The PDK used here is IHP SG13G2 with a modified .lib file: the timing, capacitance and power values were changed, while the .lef, .gds and wire RC files are unchanged. All results below are for the modified .lib, and differ from what the original PDK gives.

===== src/rtl/mips_pkg.sv =====
// Shared types and constants for the MIPS write-back stage and its register file.
package mips_pkg;

    localparam int NUM_REGS  = 32;
    localparam int REG_IDX_W = 5;
    localparam int DATA_W    = 32;

    typedef enum logic [1:0] {
        LS_BYTE = 2'b00,
        LS_HALF = 2'b01,
        LS_WORD = 2'b10,
        LS_RSVD = 2'b11
    } load_size_t;

    typedef struct packed {
        logic                 valid;
        logic                 reg_write;
        logic                 mem_to_reg;
        load_size_t           load_size;
        logic                 load_unsigned;
        logic [REG_IDX_W-1:0] write_reg;
        logic [DATA_W-1:0]    read_data;
        logic [DATA_W-1:0]    alu_result;
    } mem_wb_t;

    // Little-endian lane pick plus sign/zero extension; the reserved size acts as a word.
    function automatic logic [DATA_W-1:0] extend_load(
        input load_size_t        size,
        input logic              is_unsigned,
        input logic [DATA_W-1:0] word,
        input logic [1:0]        offset
    );
        logic [7:0]        lane_b;
        logic [15:0]       lane_h;
        logic [DATA_W-1:0] result;
        case (offset)
            2'd0:    lane_b = word[7:0];
            2'd1:    lane_b = word[15:8];
            2'd2:    lane_b = word[23:16];
            default: lane_b = word[31:24];
        endcase
        lane_h = offset[1] ? word[31:16] : word[15:0];
        case (size)
            LS_BYTE: result = {{24{~is_unsigned & lane_b[7]}}, lane_b};
            LS_HALF: result = {{16{~is_unsigned & lane_h[15]}}, lane_h};
            default: result = word;
        endcase
        return result;
    endfunction

endpackage


===== src/rtl/register_file.sv =====
// 32x32 GPR storage with one write port, two read ports and same-cycle write bypass.
module register_file
    import mips_pkg::*;
#(
    parameter int NUM_REGS = mips_pkg::NUM_REGS,
    parameter int DATA_W   = mips_pkg::DATA_W
) (
    input  logic                 clk,
    input  logic                 reset,
    input  logic                 we,
    input  logic [REG_IDX_W-1:0] waddr,
    input  logic [DATA_W-1:0]    wdata,
    input  logic [REG_IDX_W-1:0] raddr1,
    input  logic [REG_IDX_W-1:0] raddr2,
    output logic [DATA_W-1:0]    rdata1,
    output logic [DATA_W-1:0]    rdata2
);

    logic [DATA_W-1:0] regs_q [NUM_REGS];
    logic [DATA_W-1:0] regs_d [NUM_REGS];
    logic              write_en;

    // Register 0 is never stored into, so it stays at its reset value of zero.
    assign write_en = we && (waddr != '0);

    always_comb begin
        regs_d = regs_q;
        if (reset) begin
            for (int i = 0; i < NUM_REGS; i++) regs_d[i] = '0;
        end else if (write_en) begin
            regs_d[waddr] = wdata;
        end
    end

    always_ff @(posedge clk) begin
        regs_q <= regs_d;
    end

    always_comb begin
        rdata1 = '0;
        if (raddr1 == '0)                     rdata1 = '0;
        else if (write_en && raddr1 == waddr) rdata1 = wdata;
        else                                  rdata1 = regs_q[raddr1];
    end

    always_comb begin
        rdata2 = '0;
        if (raddr2 == '0)                     rdata2 = '0;
        else if (write_en && raddr2 == waddr) rdata2 = wdata;
        else                                  rdata2 = regs_q[raddr2];
    end

endmodule


===== src/rtl/write_back.sv =====
// MEM/WB stage: stage register, load lane select/extension, commit into the GPRs, retire count.
module write_back
    import mips_pkg::*;
#(
    parameter int NUM_REGS = mips_pkg::NUM_REGS,
    parameter int DATA_W   = mips_pkg::DATA_W
) (
    input  logic                 clk,
    input  logic                 reset,
    input  logic                 stall,
    input  logic                 flush,
    input  logic                 valid_in,
    input  logic                 RegWrite,
    input  logic                 MemtoReg,
    input  logic [1:0]           load_size,
    input  logic                 load_unsigned,
    input  logic [REG_IDX_W-1:0] write_reg,
    input  logic [DATA_W-1:0]    read_data,
    input  logic [DATA_W-1:0]    alu_result,
    input  logic [REG_IDX_W-1:0] read_reg1,
    input  logic [REG_IDX_W-1:0] read_reg2,
    output logic [DATA_W-1:0]    read_data1,
    output logic [DATA_W-1:0]    read_data2,
    output logic                 wb_we,
    output logic [REG_IDX_W-1:0] wb_reg,
    output logic [DATA_W-1:0]    wb_data,
    output logic [31:0]          retired_count
);

    mem_wb_t     stage_q, stage_d;
    logic [31:0] retired_q, retired_d;

    // Any bubble source clears the whole stage so wb_reg/wb_data read as zero afterwards.
    always_comb begin
        stage_d = '0;
        if (!(reset || flush || stall)) begin
            stage_d.valid         = valid_in;
            stage_d.reg_write     = RegWrite;
            stage_d.mem_to_reg    = MemtoReg;
            stage_d.load_size     = load_size_t'(load_size);
            stage_d.load_unsigned = load_unsigned;
            stage_d.write_reg     = write_reg;
            stage_d.read_data     = read_data;
            stage_d.alu_result    = alu_result;
        end
    end

    always_comb begin
        retired_d = retired_q;
        if (reset)              retired_d = '0;
        else if (stage_q.valid) retired_d = retired_q + 32'd1;
    end

    always_ff @(posedge clk) begin
        stage_q   <= stage_d;
        retired_q <= retired_d;
    end

    always_comb begin
        wb_data = stage_q.alu_result;
        if (stage_q.mem_to_reg) begin
            wb_data = extend_load(stage_q.load_size, stage_q.load_unsigned,
                                  stage_q.read_data, stage_q.alu_result[1:0]);
        end
    end

    assign wb_we         = stage_q.valid && stage_q.reg_write && (stage_q.write_reg != '0);
    assign wb_reg        = stage_q.write_reg;
    assign retired_count = retired_q;

    // Reset also clears storage, so a commit pending on a reset edge is lost.
    register_file #(
        .NUM_REGS (NUM_REGS),
        .DATA_W   (DATA_W)
    ) u_register_file (
        .clk    (clk),
        .reset  (reset),
        .we     (wb_we),
        .waddr  (wb_reg),
        .wdata  (wb_data),
        .raddr1 (read_reg1),
        .raddr2 (read_reg2),
        .rdata1 (read_data1),
        .rdata2 (read_data2)
    );

endmodule

===== config.mk =====
export PLATFORM = ihp-sg13g2
export DESIGN_NAME = write_back
export DESIGN_NICKNAME = d
export VERILOG_FILES = /design/src/rtl/mips_pkg.sv /design/src/rtl/register_file.sv /design/src/rtl/write_back.sv
export SDC_FILE = /design/constraint.sdc
export NUM_CORES = 2
export LEC_CHECK = 0
export BUFFER_PORTS_ARGS = -buffer_cell sg13g2_buf_2
export CAP_MARGIN = 40
export CORE_MARGIN = 22
export CORE_UTILIZATION = 50
export CTS_BUF_LIST = sg13g2_buf_4 sg13g2_buf_8
export CTS_CLUSTER_SIZE = 5
export DETAILED_ROUTE_END_ITERATION = 16
export GPL_ROUTABILITY_DRIVEN = 1
export LIB_FILES = /design/modified/sg13g2_stdcell_typ_1p20V_25C.lib
export PLACE_DENSITY = 0.8
export SLEW_MARGIN = 20
export SYNTH_ARGS = -nofsm -noshare
export SYNTH_HDL_FRONTEND = slang
export SYNTH_SLANG_ARGS = --single-unit

===== constraint.sdc =====
create_clock -name clk -period 2.2 [get_ports clk]
set_clock_uncertainty 0.2 [all_clocks]
set_input_delay 0.44 -clock clk [delete_from_list [all_inputs] [get_ports clk]]
set_output_delay 0.44 -clock clk [all_outputs]
set_load 0.02 [all_outputs]

===== ihp-sg13g2_excerpts/config.mk =====
# Excerpt of ihp-sg13g2/config.mk
# The design's config.mk overrides what is set with ?=.
export DONT_USE_CELLS += \
sg13g2_lgcp_1 \
sg13g2_sighold \
sg13g2_slgcp_1 \
sg13g2_dfrbp_2
export MIN_ROUTING_LAYER    ?= Metal2
export MAX_ROUTING_LAYER    ?= Metal5

===== ihp-sg13g2_excerpts/tech.lef =====
# Excerpt of ihp-sg13g2/lef/sg13g2_tech.lef
LAYER Metal2
  TYPE ROUTING ;
  DIRECTION VERTICAL ;
  PITCH 0.48 ;
  WIDTH 0.20 ;
END Metal2
LAYER Metal3
  TYPE ROUTING ;
  DIRECTION HORIZONTAL ;
  PITCH 0.42 ;
  WIDTH 0.20 ;
END Metal3
LAYER Metal4
  TYPE ROUTING ;
  DIRECTION VERTICAL ;
  PITCH 0.48 ;
  WIDTH 0.20 ;
END Metal4
LAYER Metal5
  TYPE ROUTING ;
  DIRECTION HORIZONTAL ;
  PITCH 0.42 ;
  WIDTH 0.20 ;
END Metal5
# Excerpt of ihp-sg13g2/lef/sg13g2_stdcell.lef
SITE CoreSite
  CLASS CORE ;
  SIZE 0.48 BY 3.78 ;
END CoreSite

===== ihp-sg13g2_excerpts/setRC.tcl =====
# Excerpt of ihp-sg13g2/setRC.tcl
# kohm/um and pF/um, for estimates until the routed wires are extracted.
set_layer_rc -layer Metal2 -resistance 2.53519E-03 -capacitance 1.69121E-04
set_layer_rc -layer Metal3 -resistance 1.54329E-03 -capacitance 1.82832E-04
set_layer_rc -layer Metal4 -resistance 6.31424E-04 -capacitance 1.66454E-04
set_layer_rc -layer Metal5 -resistance 6.84051E-04 -capacitance 8.57431E-05
set_wire_rc -signal -resistance 2.07259E-03 -capacitance 1.73072E-04
set_wire_rc -clock -resistance 2.48603E-03 -capacitance 1.44812E-04

===== ihp-sg13g2_excerpts/modified/cells.lib =====
/* modified .lib: these are not the original PDK's values */
/* Excerpt of the modified library that the flow read. Cells: for some kinds of gate, the type with
   the most total area after synthesis. Some cells of the worst setup path after synthesis are
   included. Some of that path's arcs have their delay table, with only the index points near the
   path's slews and loads. Where several tables fit an arc's edges, the slowest sets its delay;
   tables that set no delay on this path are left out. Further tables are examples, with their first
   few index points only. Everything else is left out. */
/* /design/modified/sg13g2_stdcell_typ_1p20V_25C.lib (modified) */
library (sg13g2_stdcell_typ_1p20V_25C) {
  delay_model : table_lookup;
  capacitive_load_unit (1,pf);
  leakage_power_unit : "1pW";
  time_unit : "1ns";
  voltage_unit : "1V";
  input_threshold_pct_fall : 50;
  input_threshold_pct_rise : 50;
  nom_voltage : 1.2;
  output_threshold_pct_fall : 50;
  output_threshold_pct_rise : 50;
  slew_lower_threshold_pct_fall : 20;
  slew_lower_threshold_pct_rise : 20;
  slew_upper_threshold_pct_fall : 80;
  slew_upper_threshold_pct_rise : 80;
  power_lut_template (POWER_7x7ds1) {
    variable_1 : input_transition_time;
    variable_2 : total_output_net_capacitance;
  }
  lu_table_template (TIMING_DELAY_7x7ds1) {
    variable_1 : input_net_transition;
    variable_2 : total_output_net_capacitance;
  }
  power_lut_template (passive_POWER_7x1ds1) {
    variable_1 : input_transition_time;
  }
  cell (sg13g2_a21oi_1) {
    area : 9.072;
    cell_leakage_power : 145.386;
    pin (Y) {
      direction : "output";
      function : "!((A1*A2)+B1)";
    }
    pin (A1) {
      direction : "input";
      capacitance : 0.00349615;
      rise_capacitance : 0.00346367;
      fall_capacitance : 0.00352863;
    }
    pin (A2) {
      direction : "input";
      capacitance : 0.00353741;
      rise_capacitance : 0.00359115;
      fall_capacitance : 0.00348367;
    }
    pin (B1) {
      direction : "input";
      capacitance : 0.00333882;
      rise_capacitance : 0.00342061;
      fall_capacitance : 0.00325704;
    }
  }
  cell (sg13g2_a22oi_1) {
    area : 10.8486;
    pin (Y) {
      direction : "output";
      function : "!((A1*A2)+(B1*B2))";
      timing () {
        related_pin : "B2";
        timing_sense : negative_unate;
        timing_type : combinational;
        when : "(A1 * !A2)";
        cell_fall (TIMING_DELAY_7x7ds1) {
          index_1 ("0.0186, 0.0966, 0.174");
          index_2 ("0.001, 0.0234");
          values ( \
            "0.0231838, 0.0861004", \
            "0.0400997, 0.114181", \
            "0.0496998, 0.138373" \
          );
        }
      }
    }
    pin (A1) {
      direction : "input";
      capacitance : 0.00360019;
      rise_capacitance : 0.00357346;
      fall_capacitance : 0.00362691;
    }
    pin (A2) {
      direction : "input";
      capacitance : 0.003591;
      rise_capacitance : 0.00365059;
      fall_capacitance : 0.00353142;
    }
    pin (B1) {
      direction : "input";
      capacitance : 0.00352393;
      rise_capacitance : 0.00368306;
      fall_capacitance : 0.00336481;
    }
    pin (B2) {
      direction : "input";
      capacitance : 0.00349785;
      rise_capacitance : 0.0035714;
      fall_capacitance : 0.00342432;
    }
  }
  cell (sg13g2_and2_1) {
    area : 9.072;
    cell_leakage_power : 254.579;
    pin (X) {
      direction : "output";
      function : "(A*B)";
      timing () {
        related_pin : "A";
        timing_sense : positive_unate;
        timing_type : combinational;
        cell_rise (TIMING_DELAY_7x7ds1) {
          index_1 ("0.0186, 0.0966");
          index_2 ("0.001, 0.0234, 0.039");
          values ( \
            "0.0391155, 0.0796984, 0.105483", \
            "0.0581074, 0.0992645, 0.125004" \
          );
        }
      }
    }
    pin (A) {
      direction : "input";
      capacitance : 0.00272054;
      rise_capacitance : 0.00272248;
      fall_capacitance : 0.00271859;
    }
    pin (B) {
      direction : "input";
      capacitance : 0.00271365;
      rise_capacitance : 0.00277077;
      fall_capacitance : 0.00265653;
    }
  }
  cell (sg13g2_buf_2) {
    area : 9.072;
    cell_leakage_power : 174.283;
    pin (X) {
      direction : "output";
      function : "A";
      timing () {
        related_pin : "A";
        timing_sense : positive_unate;
        timing_type : combinational;
        cell_rise (TIMING_DELAY_7x7ds1) {
          index_1 ("0.0186, 0.0966");
          index_2 ("0.0468, 0.078, 0.1296");
          values ( \
            "0.063101, 0.0849835, 0.120959", \
            "0.0823615, 0.10422, 0.140171" \
          );
        }
      }
    }
    pin (A) {
      direction : "input";
      capacitance : 0.00243591;
      rise_capacitance : 0.00247659;
      fall_capacitance : 0.00239523;
    }
  }
  cell (sg13g2_buf_4) {
    area : 14.5152;
    pin (X) {
      direction : "output";
      function : "A";
      timing () {
        related_pin : "A";
        timing_sense : positive_unate;
        timing_type : combinational;
        cell_rise (TIMING_DELAY_7x7ds1) {
          index_1 ("0.0186, 0.0966");
          index_2 ("0.001, 0.0936, 0.156");
          values ( \
            "0.0354314, 0.073236, 0.095247", \
            "0.056281, 0.094677, 0.116573" \
          );
        }
      }
    }
    pin (A) {
      direction : "input";
      capacitance : 0.003443;
      rise_capacitance : 0.00358906;
      fall_capacitance : 0.00329695;
    }
  }
  cell (sg13g2_dfrbpq_1) {
    area : 48.9888;
    cell_leakage_power : 500.306;
    pin (Q) {
      direction : "output";
      function : "IQ";
      timing () {
        related_pin : "CLK";
        timing_sense : non_unate;
        timing_type : rising_edge;
        cell_rise (TIMING_DELAY_7x7ds1) {
          index_1 ("0.0186, 0.0966, 0.174");
          index_2 ("0.001, 0.0234");
          values ( \
            "0.0859716, 0.121856", \
            "0.106636, 0.142836", \
            "0.120754, 0.156888" \
          );
        }
      }
    }
    pin (CLK) {
      direction : "input";
      capacitance : 0.00293586;
      rise_capacitance : 0.00314751;
      fall_capacitance : 0.00268893;
      internal_power () {
        rise_power (passive_POWER_7x1ds1) {
          index_1 ("0.0186, 0.0966, 0.174");
          values ( \
            "0.0208785, 0.0201483, 0.0201982" \
          );
        }
      }
    }
    pin (D) {
      direction : "input";
      capacitance : 0.0015048;
      rise_capacitance : 0.0014941;
      fall_capacitance : 0.0015155;
    }
    pin (RESET_B) {
      direction : "input";
      capacitance : 0.00539186;
      rise_capacitance : 0.00540239;
      fall_capacitance : 0.00538308;
    }
    ff (IQ,IQN) {
      clear : "RESET_B'";
      clocked_on : "CLK";
      next_state : "D";
    }
  }
  cell (sg13g2_inv_1) {
    area : 5.4432;
    cell_leakage_power : 80.0141;
    pin (Y) {
      direction : "output";
      function : "!(A)";
      timing () {
        related_pin : "A";
        timing_sense : negative_unate;
        timing_type : combinational;
        cell_rise (TIMING_DELAY_7x7ds1) {
          index_1 ("0.0186, 0.0966, 0.174");
          index_2 ("0.001, 0.0234, 0.039");
          values ( \
            "0.013984, 0.0577299, 0.0871332", \
            "0.0270867, 0.0866177, 0.117193", \
            "0.0336323, 0.1095, 0.143641" \
          );
        }
      }
    }
    pin (A) {
      direction : "input";
      capacitance : 0.00375636;
      rise_capacitance : 0.00382415;
      fall_capacitance : 0.00368858;
    }
  }
  cell (sg13g2_mux4_1) {
    area : 38.1024;
    cell_leakage_power : 697.463;
    pin (X) {
      direction : "output";
      function : "(A0*(!S0*!S1))+(A1*(S0*!S1))+(A2*(!S0*S1))+(A3*(S0*S1))";
      timing () {
        related_pin : "S0";
        timing_sense : negative_unate;
        timing_type : combinational;
        when : "(A2 * !A3 * S1)";
        cell_fall (TIMING_DELAY_7x7ds1) {
          index_1 ("0.0966, 0.174, 0.3294, 0.6408");
          index_2 ("0.001, 0.0234, 0.039");
          values ( \
            "0.157067, 0.211205, 0.238229", \
            "0.173989, 0.228068, 0.254798", \
            "0.198888, 0.252839, 0.279461", \
            "0.236087, 0.290218, 0.316751" \
          );
        }
      }
      internal_power () {
        related_pin : "S1";
        rise_power (POWER_7x7ds1) {
          index_1 ("0.0186, 0.0966");
          index_2 ("0.001, 0.0234, 0.039");
          values ( \
            "0.0129395, 0.0134601, 0.0135396", \
            "0.01345, 0.0140805, 0.014122" \
          );
        }
      }
    }
    pin (A0) {
      direction : "input";
      capacitance : 0.00300499;
      rise_capacitance : 0.00305195;
      fall_capacitance : 0.00295803;
    }
    pin (A1) {
      direction : "input";
      capacitance : 0.00298052;
      rise_capacitance : 0.00302459;
      fall_capacitance : 0.00293646;
    }
    pin (A2) {
      direction : "input";
      capacitance : 0.00300353;
      rise_capacitance : 0.00304862;
      fall_capacitance : 0.00295844;
    }
    pin (A3) {
      direction : "input";
      capacitance : 0.00307023;
      rise_capacitance : 0.00311406;
      fall_capacitance : 0.0030264;
    }
    pin (S0) {
      direction : "input";
      capacitance : 0.00890868;
      rise_capacitance : 0.0106171;
      fall_capacitance : 0.00720025;
    }
    pin (S1) {
      direction : "input";
      capacitance : 0.00541949;
      rise_capacitance : 0.00547916;
      fall_capacitance : 0.00535982;
    }
  }
  cell (sg13g2_nand2_1) {
    area : 7.2576;
    cell_leakage_power : 97.4947;
    pin (Y) {
      direction : "output";
      function : "!(A*B)";
      timing () {
        related_pin : "A";
        timing_sense : negative_unate;
        timing_type : combinational;
        cell_rise (TIMING_DELAY_7x7ds1) {
          index_1 ("0.0186, 0.0966");
          index_2 ("0.001, 0.0234, 0.039");
          values ( \
            "0.0170385, 0.0651452, 0.097572", \
            "0.0327792, 0.0971347, 0.130718" \
          );
        }
      }
    }
    pin (A) {
      direction : "input";
      capacitance : 0.00271277;
      rise_capacitance : 0.00275198;
      fall_capacitance : 0.00267357;
    }
    pin (B) {
      direction : "input";
      capacitance : 0.00279943;
      rise_capacitance : 0.00291027;
      fall_capacitance : 0.00268859;
    }
  }
  cell (sg13g2_nor2_1) {
    area : 7.2576;
    cell_leakage_power : 96.1913;
    pin (Y) {
      direction : "output";
      function : "!(A+B)";
      timing () {
        related_pin : "A";
        timing_sense : negative_unate;
        timing_type : combinational;
        cell_rise (TIMING_DELAY_7x7ds1) {
          index_1 ("0.0186, 0.0966");
          index_2 ("0.001, 0.0234, 0.039");
          values ( \
            "0.0348168, 0.143521, 0.218038", \
            "0.0544568, 0.169353, 0.24412" \
          );
        }
      }
      internal_power () {
        related_pin : "B";
        rise_power (POWER_7x7ds1) {
          index_1 ("0.0186, 0.0966");
          index_2 ("0.001, 0.0234, 0.039");
          values ( \
            "0.00270526, 0.00321125, 0.00321429", \
            "0.00260423, 0.00290449, 0.00294751" \
          );
        }
      }
    }
    pin (A) {
      direction : "input";
      capacitance : 0.00316231;
      rise_capacitance : 0.00313267;
      fall_capacitance : 0.00319195;
    }
    pin (B) {
      direction : "input";
      capacitance : 0.00303582;
      rise_capacitance : 0.00311248;
      fall_capacitance : 0.00295915;
    }
  }
  cell (sg13g2_o21ai_1) {
    area : 9.072;
    cell_leakage_power : 272.276;
    pin (Y) {
      direction : "output";
      function : "!((A1+A2)*B1)";
      timing () {
        related_pin : "A1";
        timing_sense : negative_unate;
        timing_type : combinational;
        cell_rise (TIMING_DELAY_7x7ds1) {
          index_1 ("0.0186, 0.0966, 0.174");
          index_2 ("0.001, 0.0234, 0.039");
          values ( \
            "0.0441154, 0.147594, 0.218449", \
            "0.0629299, 0.168981, 0.240024", \
            "0.0751634, 0.187285, 0.258587" \
          );
        }
      }
    }
    pin (A1) {
      direction : "input";
      capacitance : 0.00320297;
      rise_capacitance : 0.00329097;
      fall_capacitance : 0.00311497;
    }
    pin (A2) {
      direction : "input";
      capacitance : 0.00317357;
      rise_capacitance : 0.00335116;
      fall_capacitance : 0.00299598;
    }
    pin (B1) {
      direction : "input";
      capacitance : 0.00304915;
      rise_capacitance : 0.00313464;
      fall_capacitance : 0.00296366;
    }
  }
  cell (sg13g2_or2_1) {
    area : 9.072;
    cell_leakage_power : 162.002;
    pin (X) {
      direction : "output";
      function : "(A+B)";
      timing () {
        related_pin : "A";
        timing_sense : positive_unate;
        timing_type : combinational;
        cell_rise (TIMING_DELAY_7x7ds1) {
          index_1 ("0.0186, 0.0966, 0.174");
          index_2 ("0.001, 0.0234, 0.039");
          values ( \
            "0.032129, 0.0697344, 0.0944912", \
            "0.0533123, 0.091216, 0.116003", \
            "0.0669733, 0.105372, 0.130136" \
          );
        }
      }
    }
    pin (A) {
      direction : "input";
      capacitance : 0.00224656;
      rise_capacitance : 0.00223796;
      fall_capacitance : 0.00225515;
    }
    pin (B) {
      direction : "input";
      capacitance : 0.00209038;
      rise_capacitance : 0.00213755;
      fall_capacitance : 0.0020432;
    }
  }
  cell (sg13g2_tiehi) {
    area : 7.2576;
    cell_leakage_power : 69.0987;
    pin (L_HI) {
      direction : "output";
      function : "1";
    }
  }
  cell (sg13g2_xor2_1) {
    area : 14.5152;
    cell_leakage_power : 177.424;
    pin (X) {
      direction : "output";
      function : "(A^B)";
      timing () {
        related_pin : "A";
        timing_sense : non_unate;
        timing_type : combinational;
        cell_rise (TIMING_DELAY_7x7ds1) {
          index_1 ("0.0186, 0.0966, 0.174");
          index_2 ("0.001, 0.0234");
          values ( \
            "0.035823, 0.116307", \
            "0.0532772, 0.136498", \
            "0.0639585, 0.153494" \
          );
        }
      }
    }
    pin (A) {
      direction : "input";
      capacitance : 0.0075263;
      rise_capacitance : 0.00761588;
      fall_capacitance : 0.00743671;
    }
    pin (B) {
      direction : "input";
      capacitance : 0.00672765;
      rise_capacitance : 0.00683397;
      fall_capacitance : 0.00662133;
    }
  }
}

(results with the modified .lib)
# Word-level counts from Yosys, hierarchy flattened
# Index checks and enable logic that the tools add are counted.
word_totals:
  ff_bits: 1131
  elab_cells: 88
op_classes:
  add_sub_neg: 1
  n_lt_le_gt_ge: 4
  eq_ne: 5
  n_mux: 18
  bitwise: 6
  reduce_logical: 13
ops:
  columns: ["cell", "count"]
  rows:
  - ["$bwmux 1024", 1]
  - ["$bmux 32 s5", 2]
  - ["$mux 32", 10]
  - ["$demux 32 s5", 1]
  - ["$pmux 32 s2", 1]
  - ["$add 32x1->32 const B", 1]
  - ["$pmux 8 s3", 1]
  - ["$ge 6x6->1 const B", 3]
  - ["$not 5->6", 3]
  - ["$mux 16", 1]
  - ["$eq 5x5->1", 2]
  - ["$logic_not 5->1", 2]
  - ["$mux 8", 1]
  - ["$logic_and 1x1->1", 6]
  - ["$lt 6x1->1 const B", 1]
  - ["$reduce_bool 5->1", 1]
  - ["$eq 2x1->1 const B", 2]
  - ["$logic_not 2->1", 2]
  - ["$and 1x1->1", 2]
  - ["$eq 2x2->1 const B", 1]
  - ["$logic_or 1x1->1", 2]
  - ["$not 1->1", 1]

# Logic depth before layout (Yosys ltp)
logic_depth:
  depth_word: 8
  depth_mapped: 11
  mapped_depth_nobuf: 6

# By module
# From an unflattened synthesis, not the netlist that was laid out.
unflattened:
  cells_unflattened: 6870
  area_unflattened_um2: 116481.2
by_module_without_submodules:
  columns: ["module", "n_inst", "cells_each", "area_each_um2"]
  rows:
  - ["register_file", 1, 6388, 107604.0]
  - ["write_back", 1, 482, 8877.1]

# Least setup slack after synthesis
# No wires, ideal clock.
synth_path:
  kind: "input to output"
  from: "input port read_reg2[0]"
  to: "output port read_data2[15]"
  t_arrival_ns: 1.185
  t_required_ns: 1.560
  setup_slack_ns: 0.375
  path_stages: 7
  path_buffers: 3
  path_cell_list: "buf_4 buf_2 buf_1 mux4_1 mux2_1 a221oi_1 a22oi_1"
synth_between:
  elab_chain_len: 6
  elab_cells_between_ends: 9
  classes_between: "eq/ne (1); mux (5); bitwise (1); reduce/logical (2)"
synth_rtl:
  columns: ["item", "line_no", "source"]
  rows:
  - ["start: declaration", "write_back.sv:21", "input logic [REG_IDX_W-1:0] read_reg2,"]
  - ["$not 5->6 (not written as such)", "register_file.sv:50", "else rdata2 = regs_q[raddr2];"]
  - ["$bmux 32 s5", "register_file.sv:50", null]
  - ["$mux 32 (not written as such) (2 in a row)", "register_file.sv:50", null]
  - ["$mux 32", "register_file.sv:49", "else if (write_en && raddr2 == waddr) rdata2 = wdata;"]
  - ["$mux 32 *", "register_file.sv:48", "if (raddr2 == '0) rdata2 = '0;"]
  - ["end: declaration", "write_back.sv:23", "output logic [DATA_W-1:0] read_data2,"]
# Mark *: on every way between the ends. The rest lies on a longest branch, timed or not. The select of a mux whose other input is x is not followed.

# Worst setup path after layout
layout_path:
  from: "input port read_reg2[0]"
  to: "output port read_data2[6]"
# The elaborated chain is that of the path after synthesis.

# The excerpt's cells in the synthesized netlist
synth_cells_by_type:
  columns: ["cell", "count", "area_um2"]
  rows:
  - ["dfrbpq_1", 1099, 53838.7]
  - ["mux4_1", 424, 16155.4]
  - ["nor2_1", 1837, 13332.2]
  - ["buf_2", 339, 3075.4]
  - ["a21oi_1", 234, 2122.8]
  - ["nand2_1", 277, 2010.4]
  - ["o21ai_1", 210, 1905.1]
  - ["a22oi_1", 153, 1659.8]
  - ["buf_4", 84, 1219.3]
  - ["and2_1", 112, 1016.1]
  - ["xor2_1", 25, 362.9]
  - ["inv_1", 51, 277.6]
  - ["or2_1", 13, 117.9]
  - ["tiehi", 1, 7.3]
  - ["other types (23)", 1731, 17224.1]
  - ["total", 6590, 114325.0]

# Cell delays on the worst setup path before layout
# No wires, ideal clock.
synth_path_start:
  kind: "input to output"
  port_arrival_ns: 0.4400
synth_arcs:
  columns: ["cell", "arc", "edges", "input_slew_ns", "fanout", "load_cap_pF", "cell_delay_ns", "out_arrival_ns"]
  rows:
  - ["buf_4", "A to X", "rise to rise", 0.0000, 8, 0.0344, 0.0441, 0.4841]
  - ["buf_2", "A to X", "rise to rise", 0.0252, 9, 0.0606, 0.0744, 0.5584]
  - ["buf_1", "A to X", "rise to rise", 0.0660, 10, 0.1011, 0.1762, 0.7346]
  - ["mux4_1", "S0 to X", "rise to fall", 0.2086, 1, 0.0031, 0.1845, 0.9191]
  - ["mux2_1", "A1 to X", "fall to fall", 0.0278, 1, 0.0034, 0.0729, 0.9920]
  - ["a221oi_1", "A2 to Y", "fall to rise", 0.0245, 1, 0.0036, 0.0964, 1.0884]
  - ["a22oi_1", "B2 to Y", "rise to fall", 0.0775, 1, 0.0200, 0.0965, 1.1849]
synth_path_end:
  t_arrival_ns: 1.1849
  t_required_ns: 1.5600
  setup_slack_ns: 0.3751

(results with the modified .lib)
==> reports/results.tsv <==
metric	value	unit
status	finished with violations	
violated checks	negative hold slack, max-fanout violations	
Worst Setup Slack, final	0.0176	ns
Post-DP Area	127000	µm²
Top Metal Used	Metal5	
number of instances in the synthesized netlist	6590	
number of levels the H-tree was split into	5	
Metal3 wire length	161000	µm
post-route core utilization	0.591	
CP Data Required Time	1.56	ns
clock root cell	sg13g2_buf_8	
vias in the first global route	58400	
clock slew at reported path FFs	0.01	ns
DRC Markers	0	
latest clock arrival within the worst-skew pair	0.22	ns
maximum frequency from static timing analysis	0.458	GHz
worst path arrival time	1.54	ns
# clock sinks	1099	
worst hold slack after final layout	-0.00465	ns
remaining antenna violation count	0	
tap cell count	0	
total wirelength of the detailed-routed design	363000	µm
combined global-route utilization of all metal layers	0.167	
vertical die dimension	522	µm
most common library cell in the layout ignoring fill and taps	sg13g2_nor2_1	
Hold Violations, Final	2	
total die area	273000	µm²
Core Region	228000	µm²
number of primary I/O pins	223	
final-report max-slew violation count	0	
sum of routed wire segments on Metal2	144000	µm
detailed-placement wirelength estimate	282000	µm
pin count of the biggest net entering global routing	17	
Static Leak	7720	nW
final critical delay including setup and external delays	2.18	ns
average footprint of a synthesized cell	17.3	µm²
class of the tightest hold or removal check	reg2reg	
detail-routed via count per cell	7.17	
power density cells	541	nW/µm²
net count of the finished layout	8716	
Starting Density	0.502	
Metal4 routed wirelength	47200	µm
antenna violations before repair	5	
row count	126	
weighted congestion reported at the end of routability-driven placement	0.632	
yosys warns	1	
type of destination of the critical path	output pin	
iteration count of the initial detailed-routing pass	5	
WL/cell	42.0	µm
startpoint kind of the worst setup timing path	primary input	
Final Setup Violations	0	
count of cell types in the netlist	37	
synthesized cell area	114000	µm²
global route overflow	0	
kind of critical path	in2out	
Die X-Extent	522	µm
actual slew at the worst max-slew pin	0.606	ns
max FFs per register	992	
final critical-path share of the clock period	0.992	
register with the highest flop count	u_register_file.regs_q	
Post-Place Worst Slack	-0.0746	ns
Seq/Total Area, Yosys	0.471	
top library cells by usage in the layout, fill and taps aside	sg13g2_nor2_1, sg13g2_dfrbpq_1, sg13g2_tiehi	
1st-iter DRT viols	7072	
Slew HR	0.759	
clock tree from TritonCTS	done	
finished layout cell area	135000	µm²
Via Count	61900	
Area growth, synth to finish	17.7	%
ys flop type	sg13g2_dfrbpq_1	
first-pass GRT wire length	508000	µm
Max Fanout on Critical Path	8	
Clock Path Buffers	4	
Yosys reg bits	1099	
fraction of final layout cells sized beyond drive strength 1	0.0920	
setup repair after global routing missed its margin	no	
count of input and output buffers	222	
clock buffer count from CTS	269	
Max Cap Viol	0	
max-fanout violation count	2	
total power of the final layout	72.8	mW
Worst VDD drop	8.01	mV
-- where the power goes --
part	internal, mW	total (mW)	switching (mW)
clock network	11.5	17.5	6.07
registers	51.4	51.5	0.0220
logic	2.00	3.84	1.83
total	64.9	72.8	7.93
-- what timing repair did --
item | CTS | global route
hold buffers | 85 | 0
endpoints found under the hold margin | 85 | 0
pin swaps | 3 | 3
endpoints found under the setup margin | 14 | 7
resized for setup | 1 | 3
setup buffers | 7 | 12
-- cell usage after synthesis (all sizes together) (42+ instances only) --
master	number	area, µm²
nor2	1841	13400
a221oi	95	1380
a22oi	153	1660
a21oi	234	2120
nand3	42	381
mux4	424	16200
and2	112	1020
o21ai	210	1910
inv	52	285
mux2	121	2200
dfrbpq	1099	53800
nand2b	59	535
buf	781	7020
nand2	277	2010
nor3	890	8080
-- final cells by class --
type | count | area, µm²
fillers | 11500 | 93100
flip-flops and latches | 1099 | 53800
multi-input cells | 4657 | 53200
repair buffers | 1449 | 12800
tie cells | 1099 | 7980
clock buffers | 274 | 6450
inverters | 52 | 285
diodes | 6 | 32.7
-- kinds of logic (layout without fill, tap and decap cells) --
| logic type | Yosys count | in the layout | share of synthesized area |
|---|---|---|---|
| xor+xnor | 41 | 41 | 0.00521 |
| mux | 545 | 545 | 0.161 |
| compound gates | 717 | 717 | 0.0646 |
| other cells | 1 | 1105 | 0.0000635 |
| simple gates | 3354 | 3354 | 0.235 |
| buf+inv | 833 | 1775 | 0.0639 |
| flops | 1099 | 1099 | 0.471 |
-- metal layers --
layer   GRT usage  up-vias
Metal5     0.0119        -
Metal4     0.0333      554
Metal3      0.271     5449
Metal2      0.360    28700
Metal1          -    27300
-- critical path: stages --
cell and delay [ns]:
sg13g2_buf_2 0.09, sg13g2_buf_2 0.12, sg13g2_xor2_1 0.05, sg13g2_nor3_1 0.12
sg13g2_and4_1 0.28, sg13g2_a221oi_1 0.12, sg13g2_a22oi_1 0.20, sg13g2_buf_2 0.06
sg13g2_buf_2 0.04
-- path summary, 6_finish.rpt --
check / startpoint / to / slack [ns] / cells past startpoint
max: read_reg2[0] / read_data2[6] / 0.02 / 9
min: u_register_file.regs_q[6] / u_register_file.regs_q[6] / -0.005 / 2
max reg2reg: wb_reg[4] / u_register_file.regs_q[349] / 0.41 / 8
min reg2reg: u_register_file.regs_q[6] / u_register_file.regs_q[6] / -0.005 / 2
-- stage by stage --
| stage | setup TNS, ns | cells | hold WS (ns) |
|---|---|---|---|
| after global placement | -0.0108 | 8252 | -0.0349 |
| after global routing | 0 | 8633 | 0.00652 |
| after floorplan | 0 | 7688 | -0.0358 |
| after detailed placement | -0.0746 | 8252 | -0.0274 |
| after CTS | 0 | 8618 | 0.00000117 |
| final | 0 | 8636 | -0.00465 |
(Power assumes the default switching activity.)
